## config.mk

```make
export PLATFORM = ihp-sg13g2
export DESIGN_NAME = fetch_stage
export DESIGN_NICKNAME = d
export VERILOG_FILES = /design/src/rtl/cpu_common_pkg.sv /design/src/rtl/fetch_skid.sv /design/src/rtl/fetch_stage.sv
export SDC_FILE = /design/constraint.sdc
export NUM_CORES = 1
export LEC_CHECK = 0
export BUFFER_PORTS_ARGS = -buffer_cell sg13g2_buf_2
export CAP_MARGIN = 15
export CORE_UTILIZATION = 50
export DETAILED_ROUTE_END_ITERATION = 6
export HOLD_SLACK_MARGIN = 0.06
export PLACE_DENSITY_LB_ADDON = 0.1
export SETUP_SLACK_MARGIN = 0.5
export SYNTH_ARGS = -nofsm -noshare
export SYNTH_HDL_FRONTEND = slang
export SYNTH_SLANG_ARGS = --single-unit
export TNS_END_PERCENT = 30
```

## constraint.sdc

```tcl
create_clock -name clk_i -period 3.25 [get_ports clk_i]
set_clock_uncertainty 0.1 [all_clocks]
set_input_delay 0.1625 -clock clk_i [delete_from_list [all_inputs] [get_ports clk_i]]
set_output_delay 0.1625 -clock clk_i [all_outputs]
set_load 0.1 [all_outputs]
```

## src/rtl/cpu_common_pkg.sv

```systemverilog
// Shared types for the core pipeline: machine word, fetch FSM states and the
// fetch-to-decode payload.
package cpu_common;

   typedef logic [31:0] word_t;

   typedef enum logic {
      FS_RUN    = 1'b0,
      FS_HALTED = 1'b1
   } fetch_state_t;

   // addi x0,x0,0
   localparam word_t NOP_IR = 32'h0000_0013;

   typedef struct packed {
      word_t pc;
      word_t ir;
   } fetch_out_t;

   function automatic word_t align_word(input word_t a);
      return a & ~word_t'(3);
   endfunction

endpackage

```

## src/rtl/fetch_skid.sv

```systemverilog
// One-entry holding register for a fetched instruction that decode could not
// take. Clear has priority over load.
module fetch_skid
   import cpu_common::*;
(
   input  logic       i_clk,
   input  logic       i_reset,
   input  logic       i_load,
   input  logic       i_clear,
   input  fetch_out_t i_data,
   output logic       o_valid,
   output fetch_out_t o_data
);

   logic       r_valid;
   fetch_out_t r_data;

   always_ff @(posedge i_clk) begin
      if (i_reset || i_clear) begin
         r_valid <= 1'b0;
      end else if (i_load) begin
         r_valid <= 1'b1;
         r_data  <= i_data;
      end
   end

   assign o_valid = r_valid;
   assign o_data  = r_data;

endmodule

```

## src/rtl/fetch_stage.sv

```systemverilog
// Instruction fetch: owns the PC, drives a 1-cycle-latency instruction BRAM and
// hands {pc, ir} to decode, parking one response in a skid register on stall.
module fetch_stage
   import cpu_common::*;
#(
   parameter word_t RESET_PC = 32'h0000_0000,
   parameter word_t NOP_IR   = cpu_common::NOP_IR
) (
   input  logic  clk_i,
   input  logic  reset_i,
   output word_t imem_addr_o,
   output logic  imem_rd_o,
   input  word_t imem_data_i,
   input  logic  jmp_valid_i,
   input  word_t jmp_addr_i,
   input  logic  halt_i,
   input  logic  ready_i,
   output logic  valid_o,
   output word_t pc_o,
   output word_t ir_o,
   output logic  halted_o
);

   // Decode handshake: {pc_o, ir_o} transfers on a cycle where valid_o && ready_i.
   // valid_o never depends on ready_i; once raised it holds with stable data
   // until taken, unless a redirect, halt or reset squashes it.

   fetch_state_t r_state, w_state_n;
   word_t        r_fetch_pc, w_fetch_pc_n;
   logic         r_inflight_valid, w_inflight_valid_n;
   word_t        r_inflight_pc, w_inflight_pc_n;
   logic         r_boot;

   logic         w_run, w_out_valid, w_jump, w_halt, w_issue, w_accept;
   logic         w_skid_load, w_skid_clear, w_skid_valid;
   word_t        w_issue_addr;
   fetch_out_t   w_skid_data, w_present;

   fetch_skid u_skid (
      .i_clk   (clk_i),
      .i_reset (reset_i),
      .i_load  (w_skid_load),
      .i_clear (w_skid_clear),
      .i_data  ({r_inflight_pc, imem_data_i}),
      .o_valid (w_skid_valid),
      .o_data  (w_skid_data)
   );

   always_ff @(posedge clk_i) begin
      if (reset_i) begin
         r_state          <= FS_RUN;
         r_fetch_pc       <= RESET_PC;
         r_inflight_valid <= 1'b0;
         r_inflight_pc    <= '0;
         r_boot           <= 1'b1;
      end else begin
         r_state          <= w_state_n;
         r_fetch_pc       <= w_fetch_pc_n;
         r_inflight_valid <= w_inflight_valid_n;
         r_inflight_pc    <= w_inflight_pc_n;
         r_boot           <= 1'b0;
      end
   end

   always_comb begin
      // The cycle right after reset is quiet: no issue, no redirect, no halt.
      w_run        = (r_state == FS_RUN) && !r_boot;
      w_out_valid  = w_skid_valid || r_inflight_valid;
      w_jump       = w_run && jmp_valid_i;
      w_halt       = w_run && halt_i && !jmp_valid_i;
      w_issue      = w_jump || (w_run && !halt_i && (ready_i || !w_out_valid));
      w_issue_addr = w_jump ? align_word(jmp_addr_i) : r_fetch_pc;

      w_present = w_skid_valid ? w_skid_data : {r_inflight_pc, imem_data_i};
      valid_o   = w_out_valid && !jmp_valid_i && (r_state == FS_RUN) && !reset_i;
      pc_o      = valid_o ? w_present.pc : '0;
      ir_o      = valid_o ? w_present.ir : NOP_IR;
      w_accept  = valid_o && ready_i;
      halted_o  = (r_state == FS_HALTED) && !reset_i;

      imem_rd_o   = w_issue && !reset_i;
      imem_addr_o = w_issue_addr;

      w_skid_clear = w_jump || w_halt || (w_skid_valid && w_accept);
      w_skid_load  = w_run && !jmp_valid_i && !halt_i && r_inflight_valid && !ready_i;

      w_state_n          = w_halt ? FS_HALTED : r_state;
      w_fetch_pc_n       = w_issue ? w_issue_addr + 32'd4 : r_fetch_pc;
      w_inflight_valid_n = w_issue;
      w_inflight_pc_n    = w_issue ? w_issue_addr : r_inflight_pc;
   end

endmodule
```

==> run_results.csv, run 1 <==
group,metric,value,unit
route,drc,0,
run_status,violations,"fanout limit",
worst_setup_path,critical_path_arrival,2110,ps
global_route,metal3_usage,16.9,%
floorplanning,tap_cells,0,
flow_run,max_cap_viol_count,0,
clock_tree,cts_resized,0,
route,vias,6613,
synthesis,syn_area,13400,sq um
synthesis,ys_ff_latch,130,
clock_tree,cts_htree_levels,5,
floorplanning,die_area,39400,sq um
timing,finalHoldViolations,0,
place,dp_hpwl,22500,microns
min_path,hp-class,"in2reg",
floorplanning,start_util,51.6,%
worst_setup_path,r2r_start,"r_boot",
route,drt-initial-drc-count,315,
timing,rsz0062_at_grt,"no",
route,dr.pass1.iters,4,
floorplanning,rows,42,
route,wl_metal3,13900,microns
clock_tree,postCtsSetupRepairBufs,0,
worst_setup_path,reg2reg_to,"r_fetch_pc[18]",
timing,fin_crit_sh,73.0,%
global_route,antenna_found_initial,0,
final_layout,drive_gt1_share,17.9,%
worst_setup_path,endpoint,"imem_addr_o[15]",
clock_tree,cts_hold_buf,44,
floorplanning,num_io_pins,168,
worst_setup_path,startpoint,"r_boot",
run_status,status,"finished with violations",
final_layout,antenna_cells,0,
timing,tns,0,ps
final_layout,syn_to_final_growth,35.0,%
final_layout,layout_common_cells,"165 x buf_2, 132 x nor2_1, 130 x dfrbpq_1, 130 x tiehi, 98 x mux2_1",
pwr,powerDensity,267,nW/um^2
clock_tree,cts.sinks,130,
global_route,grt_start_max_net_pins,17,
final_layout,layout.nets,1284,
final_layout,final_util,69.7,%
worst_setup_path,crit_type,"reg2out",
place,post-place-ws,1190,ps
timing,slew_viol_final,0,
global_route,grt_pass1_vias,7086,
global_route,use_metal4,0,%
timing,setup_viol_count_final,0,
timing,drv_fanout,1,
worst_setup_path,end_kind,"output port",
global_route,busiest_layer,"Metal2",
worst_setup_path,cp-start-kind,"register",
final_layout,fill_cells,1248,
global_route,grt_usage,10.1,%
route,antenna_left,0,
synthesis,synth_cell_types,32,
place,portBuffers,165,
global_route,grt_remaining_overflow,0,
timing,min_period,2370,ps
synthesis,synth_cells,809,
synthesis,ys_warn_count,1,
synthesis,syn_area_per_cell,16.5,sq um
worst_setup_path,rrSetupSlack,1150,ps
floorplanning,fp.dieW,199,microns
timing,tightest_slew,348,ps
worst_setup_path,critPathMaxFanout,8,
route,dr_wl_metal4,826,microns
route,metal2_length,14900,microns
timing,worst_slack,877,ps
timing,relSlewSlack,86.1,%
global_route,use_metal2,24.1,%
clock_tree,cts-root-buf,"buf_8",
worst_setup_path,required,2990,ps
synthesis,synth_seq_area_share,47.6,%
floorplanning,die_h,199,microns
final_layout,final_area,18000,sq um
place,placed_area,15800,sq um
clock_tree,cts_tree,"built",
clock_tree,cts.clk_slew.worst_paths,30,ps
pwr,power_leakage,0.617,uW
pwr,ir_drop,4940,uV
route,drt-vias-per-instance,5.44,
clock_tree,numCtsBuffers,49,
worst_setup_path,reg2reg_depth,9,
route,wl_per_cell,24.4,microns
final_layout,final_common_cell,"buf_2",
route,wl,29700,microns
timing,max_freq,421,MHz
place,place_congestion,0.542,
clock_tree,clk_latency,370,ps
clock_tree,clk_path_buf_depth,3,
floorplanning,coreArea,25900,sq um
synthesis,synth-main-ff-cell,"dfrbpq_1",
global_route,grt_pass1_wl,46300,microns
through the flow:
step                total power [uW]  hold slack [ps]  std cells
floorplan                       2630             94.7        938
global placement                2740              185       1119
detailed placement              2740              190       1119
CTS                             4830             61.0       1214
global route                    4950             69.2       1215
finish                          4820             75.1       1215
state kept, by name, summed over array words and instances, names as in the netlist:
signal            flops
r_boot                1
r_fetch_pc           32
r_inflight_pc        30
r_inflight_valid      1
r_state               1
u_skid.o_data        64
u_skid.o_valid        1
metal layers:
metal / part of all wire [%] / vias to the layer above
Metal1: - / 3577
Metal2: 50 / 2915
Metal3: 47 / 119
Metal4: 2.8 / 2
Metal5: 0.081 / -
synth_stat cells (4+ instances only):
library cell | n | area [sq um]
buf_1 | 42 | 305
nand3_1 | 39 | 354
and4_1 | 9 | 131
a21o_1 | 5 | 63.5
or3_1 | 6 | 76.2
buf_8 | 4 | 94.3
buf_2 | 21 | 191
nand2b_1 | 6 | 54.4
dfrbpq_1 | 130 | 6370
mux2_1 | 98 | 1780
or4_1 | 5 | 72.6
o21ai_1 | 31 | 281
nor3_1 | 37 | 336
nor2_1 | 132 | 958
xor2_1 | 9 | 131
nand2_1 | 28 | 203
a21oi_1 | 77 | 699
and3_1 | 9 | 114
nand4_1 | 21 | 229
and2_1 | 72 | 653
inv_1 | 8 | 43.5
layout make-up:
type | count | area (sq um) | share of cell area (%)
flip-flops and latches | 130 | 6370 | 35.3
multi-input cells | 600 | 6320 | 35.0
repair buffers | 295 | 2850 | 15.8
clock buffers | 49 | 1500 | 8.33
tie cells | 130 | 943 | 5.23
inverters | 9 | 54.4 | 0.302
clock inverters | 2 | 10.9 | 0.0603
kinds of logic after synthesis:
family,count (synthesis),synth area share (%)
simple gates,374,24.6
xor+xnor,11,1.19
buf+inv,78,5.04
flops,130,47.6
mux,98,13.3
compound gates,117,8.16
other cells,1,0.0543
how the worst min path moves through the flow:
stage                               from  cells past startpoint  slack (ps)                to
final                     jmp_addr_i[22]                      4          80    r_fetch_pc[22]
after global routing       jmp_addr_i[3]                      4          70  r_inflight_pc[3]
after CTS                  jmp_addr_i[4]                      4          60  r_inflight_pc[4]
after detailed placement  r_fetch_pc[29]                      2         190    r_fetch_pc[29]
after global placement    r_fetch_pc[29]                      2         180    r_fetch_pc[29]
after floorplan                  reset_i                      0          90            r_boot
worst max-delay path: stages (launching register included):
cell	delay [ps]
dfrbpq_1	210
or2_1	140
buf_1	180
nor2_2	200
buf_1	230
buf_1	220
mux2_1	310
buf_2	240
power breakdown:
group / total, uW / switching [uW] / internal [uW]
Clock: 2060 / 601 / 1460
Combinational: 445 / 285 / 159
Sequential: 2320 / 34.5 / 2280
(Power assumes the default switching activity.)
==> run 2, diff against run 1 <==
ABC_AREA = 1   (was not set)
clock period = 2.5 ns   (was 3.25 ns; I/O delays follow)
==> run 2 against run 1 <==
  * The run ends with fanout limit, setup timing unresolved
  * Synthesized area is 5.8% lower
  * Core utilization is 8.1 points higher
  * Sequential power is 33% higher
  * Synthesized cell count is 0.87% higher
  * Largest cell class unchanged
  * Final cell count is 7.8% higher
  * Die area is 4.8% lower
  * Critical path depth is 12 higher
==> run_results.csv, run 2 <==
group,metric,value,unit
worst_setup_path,crit_type,"reg2reg",
clock_tree,numCtsBuffers,49,
route,drc,0,
floorplanning,coreArea,24500,sq um
final_layout,final_area,19100,sq um
timing,max_freq,395,MHz
run_status,status,"finished with violations",
timing,fin_crit_sh,101,%
timing,worst_slack,-30.7,ps
clock_tree,cts-root-buf,"buf_8",
route,antenna_left,0,
timing,drv_fanout,1,
global_route,grt_usage,10.2,%
clock_tree,cts.clk_slew.worst_paths,20,ps
synthesis,ys_warn_count,1,
place,portBuffers,165,
global_route,grt_start_max_net_pins,17,
place,post-place-ws,-11.8,ps
pwr,power_leakage,0.507,uW
pwr,seqPwrFrac,46.4,%
worst_setup_path,critical_path.slowest_cell,"nand4_1",
timing,relSlewSlack,84.1,%
worst_setup_path,end_kind,"register",
route,wl,29400,microns
synthesis,yosysTopAreaCell,"dfrbpq_1",
min_path,hp-class,"in2reg",
clock_tree,cts.sinks,130,
global_route,grt_pass1_wl,44600,microns
synthesis,syn_area_per_cell,15.4,sq um
synthesis,synth_cells,816,
clock_tree,clk_latency,370,ps
place,place_congestion,0.512,
floorplanning,rows,41,
synthesis,synth_common_cells,"167 x nand2_1, 130 x dfrbpq_1, 126 x a21oi_1, 106 x o21ai_1, 59 x buf_1",
floorplanning,start_util,51.3,%
timing,min_period,2530,ps
final_layout,antenna_cells,0,
flow_run,max_cap_viol_count,0,
place,placed_area,15400,sq um
global_route,grt_pass1_vias,6999,
synthesis,synth_cell_types,26,
pwr,ir_drop,5750,uV
pwr,p_sw,1400,uW
synthesis,synth-main-ff-cell,"dfrbpq_1",
route,wl_per_cell,22.5,microns
timing,rsz0062_at_grt,"yes",
worst_setup_path,crit_top_cell,"nand4_1",
floorplanning,die_h,194,microns
synthesis,yosysMostFrequentCell,"nand2_1",
pwr,powerDensity,349,nW/um^2
worst_setup_path,path_delay_family,"simple AND/OR/NAND/NOR gates",
floorplanning,num_io_pins,168,
synthesis,synth.area.top_cells,"dfrbpq_1 51%, nand2_1 9.6%, a21oi_1 9.1%",
synthesis,syn_area,12600,sq um
final_layout,drive_gt1_share,22.1,%
worst_setup_path,required,2650,ps
pwr,pwr-share-comb,13.5,%
pwr,total_power,6660,uW
route,dr.pass1.iters,4,
final_layout,syn_to_final_growth,51.5,%
final_layout,largest_register_ffs,64,
route,drt-initial-drc-count,300,
worst_setup_path,crit_chain,"nor2_2 -> nand2_2 -> buf_8 -> o21ai_1 -> nand4_1 -> nor3_2 -> nand4_1 -> nor3_2 -> nand4_1 -> nor3_2 -> nand4_1 -> buf_1 -> buf_1 -> buf_1 -> buf_2 -> buf_8 -> o21ai_1 -> nand2_1 -> a21oi_2",
synthesis,synth_seq_area_share,50.6,%
synthesis,ys_ff_latch,130,
final_layout,layout.nets,1378,
place,dp_hpwl,21400,microns
synthesis,netlist.area_leader.share,50.6,%
timing,setup_viol_count_final,5,
clock_tree,cts_tree,"built",
timing,finalHoldViolations,0,
worst_setup_path,critical_path_arrival,2680,ps
worst_setup_path,critPathMaxFanout,6,
worst_setup_path,max_stage_delay,210,ps
final_layout,layout_common_cells,"162 x nand2_1, 137 x buf_2, 130 x tiehi, 128 x dfrbpq_1, 125 x buf_1",
route,drt-vias-per-instance,5.29,
worst_setup_path,cp-start-kind,"register",
run_status,violations,"fanout limit, setup timing",
clock_tree,cts_htree_levels,5,
clock_tree,clk_path_buf_depth,3,
worst_setup_path,rrSetupSlack,-30,ps
pwr,clockPowerShare,40.1,%
route,vias,6932,
floorplanning,die_area,37500,sq um
worst_setup_path,critPathBufInv,6,
pwr,intPower,5260,uW
global_route,grt_remaining_overflow,0,
global_route,antenna_found_initial,0,
floorplanning,fp.dieW,194,microns
timing,slew_viol_final,0,
timing,tightest_slew,398,ps
pwr,sw_frac_of_total,21.1,%
final_layout,final_common_cell,"nand2_1",
floorplanning,tap_cells,0,
run 2: changes by cell type after synthesis, moves of 25 or more:
| cell | delta |
|---|---|
| a21oi_1 | +49 |
| and2_1 | -70 |
| inv_1 | +49 |
| mux2_1 | -47 |
| nand2_1 | +139 |
| nand3_1 | -29 |
| nor2_1 | -113 |
| nor3_1 | -25 |
| o21ai_1 | +75 |
run 2: logic make-up (layout without fill, tap and decap cells):
| logic type | Yosys count | after routing | share of synthesized area [%] |
|---|---|---|---|
| AOI/OAI and AO/OA | 233 | 233 | 16.8 |
| DFF | 130 | 130 | 50.6 |
| and+or+nand+nor | 264 | 264 | 16.9 |
| buffers and inverters | 121 | 486 | 6.43 |
| muxes | 51 | 51 | 7.35 |
| other | 1 | 130 | 0.0576 |
| xor gates and xnor gates | 16 | 16 | 1.84 |
run 2: stage by stage:
stage,hold slack [ps],TNS (ps),utilization [%],instances
floorplan,57.2,-6940,-,945
finish,74.3,-75.1,77.7,1310
global placement,178,0,62.8,1162
CTS,60.2,0,75.0,1306
detailed placement,181,-21.4,62.8,1162
global route,74.3,-1620,77.7,1310
run 2: path summary, 6_finish.rpt:
check / start / to / cells after the start
max: r_state / r_fetch_pc[23] / 19
min: jmp_valid_i / r_fetch_pc[3] / 6
max reg2reg: r_state / r_fetch_pc[23] / 19
min reg2reg: u_skid.o_data[52] / u_skid.o_data[52] / 2
run 2: worst register-to-register path: cells and delay by family (launching register included):
kind	cells	stage delay, ps
flip-flops	1	180
buffers and inverters	6	490
AO/OA/AOI/OAI	3	270
AND/OR/NAND/NOR	10	1350
run 2: power by group through the flow:
| stage | clock network (uW) | logic [uW] | registers [uW] |
|---|---|---|---|
| 6_report | 2670 | 896 | 3090 |
| 2_1_floorplan | 0 | 560 | 3090 |
| 3_3_place_gp | 0 | 730 | 3110 |
| 5_1_grt | 2800 | 962 | 3100 |
| 4_1_cts | 2690 | 842 | 3090 |
| 3_5_place_dp | 0 | 738 | 3110 |
run 2: final cells by class:
cell class / instances / area (sq um)
clock buffer: 50 / 1510
clock inverter: 2 / 10.9
fill: 1041 / 5470
inverter: 57 / 334
multi-input combinational: 564 / 5510
sequential: 130 / 6370
tie: 130 / 943
timing repair buffer: 377 / 4400
run 2: routing by layer:
metal,GRT usage [%],routed length (microns),vias up
Metal1,-,-,3678
Metal2,24.9,15600,3130
Metal3,16.7,13200,124
Metal4,0,628,0
Metal5,0,0,-
run 2: timing repair:
item                                   CTS  global route
hold buffers                            55             1
pin swaps                               11            13
endpoints found under the hold margin   62             1
setup endpoints to repair               93            89
gates resized for setup                 51            94
setup buffers                           37             3
cloned                                   0             0
==> run 3, diff against run 2 <==
CORE_MARGIN = 25   (was not set)
MAX_ROUTING_LAYER = Metal4   (was not set)
==> run 3 against run 2 <==
  * The run still ends with fanout limit, setup timing unresolved
  * Wire length rose by 20%
  * Via count increased by 9.9%
  * Non-clock buffer count is 81 higher
  * Flip-flop and latch count unchanged
  * First-iteration DRC count grew 80%
  * Final cell count up 6.2%
  * Core utilization is 3.6 points higher
  * Critical endpoint is now r_fetch_pc[11]
  * Largest cell class unchanged
  * Highest routed layer unchanged
==> run_results.csv, run 3 (synthesized netlist as in run 2, its figures left out) <==
group,metric,value,unit
timing,min_period,3100,ps
clock_tree,clk_path_buf_depth,3,
global_route,grt_remaining_overflow,0,
floorplanning,die_area,43600,sq um
timing,setup_viol_count_final,17,
timing,holdWs,76.1,ps
timing,finalHoldViolations,0,
global_route,grt_start_max_net_pins,17,
worst_setup_path,critical_path.slowest_cell,"dfrbpq_2",
floorplanning,die_h,209,microns
route,drt-initial-drc-count,539,
min_path,holdCritStartpoint,"jmp_addr_i[13]",
route,vias,7616,
timing,max_freq,322,MHz
clock_tree,cts_htree_levels,5,
clock_tree,numCtsBuffers,49,
worst_setup_path,critPathMaxFanout,5,
timing,worst_slack,-602,ps
min_path,hold_path_depth,5,
route,drc,0,
worst_setup_path,crit_type,"reg2reg",
worst_setup_path,rrSetupSlack,-600,ps
global_route,busiest_layer,"Metal2",
run_status,status,"finished with violations",
timing,relSlewSlack,87.4,%
route,dr.pass1.iters,5,
route,wl_per_cell,25.4,microns
final_layout,layout.nets,1459,
final_layout,layout.cells.non_filler,1391,
timing,slew_viol_final,0,
worst_setup_path,required,2640,ps
floorplanning,start_util,51.4,%
place,placed_cells,1162,
place,portBuffers,165,
place,dp_hpwl,22400,microns
floorplanning,tap_cells,0,
worst_setup_path,r2r_start,"r_state",
worst_setup_path,crit_top_cell,"buf_1",
worst_setup_path,max_stage_delay,190,ps
global_route,grt_usage,13.8,%
global_route,use_metal2,24.6,%
timing,rsz0062_at_grt,"yes",
flow_run,max_cap_viol_count,0,
min_path,hold_end,"r_fetch_pc[13]",
timing,tns,-5850,ps
place,place_congestion,0.666,
floorplanning,fp.dieW,209,microns
final_layout,antenna_cells,0,
route,dr_wl_metal4,1850,microns
pwr,ir_drop,5400,uV
final_layout,layout_common_cells,"185 x buf_1, 163 x buf_2, 157 x nand2_1, 130 x tiehi, 129 x dfrbpq_1",
global_route,grt_pass1_wl,49700,microns
final_layout,syn_to_final_growth,58.0,%
global_route,metal3_usage,15.2,%
final_layout,fill_cells,903,
global_route,use_metal4,1.29,%
clock_tree,cts_tree,"built",
worst_setup_path,critical_path_arrival,3250,ps
timing,drv_fanout,1,
worst_setup_path,reg2reg_to,"r_fetch_pc[11]",
clock_tree,cts-root-buf,"buf_8",
floorplanning,num_io_pins,168,
floorplanning,rows,41,
route,metal2_length,18600,microns
floorplanning,coreArea,24500,sq um
pwr,powerDensity,343,nW/um^2
route,drt-vias-per-instance,5.48,
timing,fin_crit_sh,124,%
final_layout,drive_gt1_share,23.0,%
clock_tree,cts.sinks,130,
clock_tree,cts.clk_slew.worst_paths,30,ps
worst_setup_path,cp-start-kind,"register",
worst_setup_path,end_kind,"register",
route,antenna_left,0,
clock_tree,clk_latency,370,ps
run_status,violations,"fanout limit, setup timing",
pwr,power_leakage,0.480,uW
route,wl_metal3,14800,microns
min_path,hp-class,"in2reg",
worst_setup_path,reg2reg_depth,31,
pwr,total_power,6820,uW
global_route,antenna_found_initial,0,
final_layout,largest_register_ffs,64,
final_layout,final_common_cell,"buf_1",
route,wl,35300,microns
global_route,grt_pass1_vias,7485,
timing,tightest_slew,316,ps
-- run 3: cell types whose count changed in the layout (fill, tap and decap cells not counted), sizes merged --
cell         previous run  this run
dlygate4sd3            56        59
buf                   371       449
-- run 3: what timing repair did --
| item | CTS | global route |
|---|---|---|
| hold buffers | 59 | 0 |
| setup buffers | 96 | 22 |
| endpoints found under the setup margin | 82 | 75 |
| pin swaps | 27 | 30 |
| resized for setup | 67 | 99 |
| endpoints found under the hold margin | 63 | 0 |
-- run 3: how the worst max path moves through the flow --
stage	start	endpoint	slack, ps	depth (start not counted)
floorplan	r_state	r_fetch_pc[30]	-820	19
global placement	r_state	r_fetch_pc[29]	8	19
detailed placement	r_state	r_fetch_pc[29]	-50	19
CTS	r_boot	r_fetch_pc[29]	-60	19
global route	r_state	r_fetch_pc[11]	-780	31
finish	r_state	r_fetch_pc[11]	-600	31
-- run 3: routing by layer --
| metal | vias to the layer above | share of wire, % |
|---|---|---|
| Metal1 | 3855 | - |
| Metal2 | 3475 | 53 |
| Metal3 | 286 | 42 |
| Metal4 | 0 | 5.2 |
| Metal5 | - | 0 |
-- run 3: where the power goes --
part           total (uW)  internal (uW)  switching, uW
Clock                2670           1900            771
Sequential           3100           3030           66.2
Combinational        1050            417            632
Total                6820           5350           1470
-- run 3: stage by stage --
step                worst slack (ps)  area, sq um  utilization, %
CTS                            -58.6        19000            77.6
global route                    -781        19900            81.3
global placement                7.65        15400            63.0
finish                          -602        19900            81.3
detailed placement             -49.6        15400            63.0
floorplan                       -823        13600               -
-- run 3: critical path: cells and delay by family, from the launching register on --
family	cells	cell delay, ps
flip-flops	1	190
AO/OA/AOI/OAI	2	180
buffers and inverters	22	1690
XOR/XNOR	1	90
AND/OR/NAND/NOR	6	730
-- run 3: cell type report --
class | instances | area [sq um] | area share [%]
timing repair buffer | 458 | 5170 | 26.0
inverter | 57 | 339 | 1.70
multi-input combinational | 564 | 5560 | 27.9
clock buffer | 50 | 1510 | 7.59
sequential | 130 | 6370 | 32.0
clock inverter | 2 | 10.9 | 0.0547
tie | 130 | 943 | 4.74
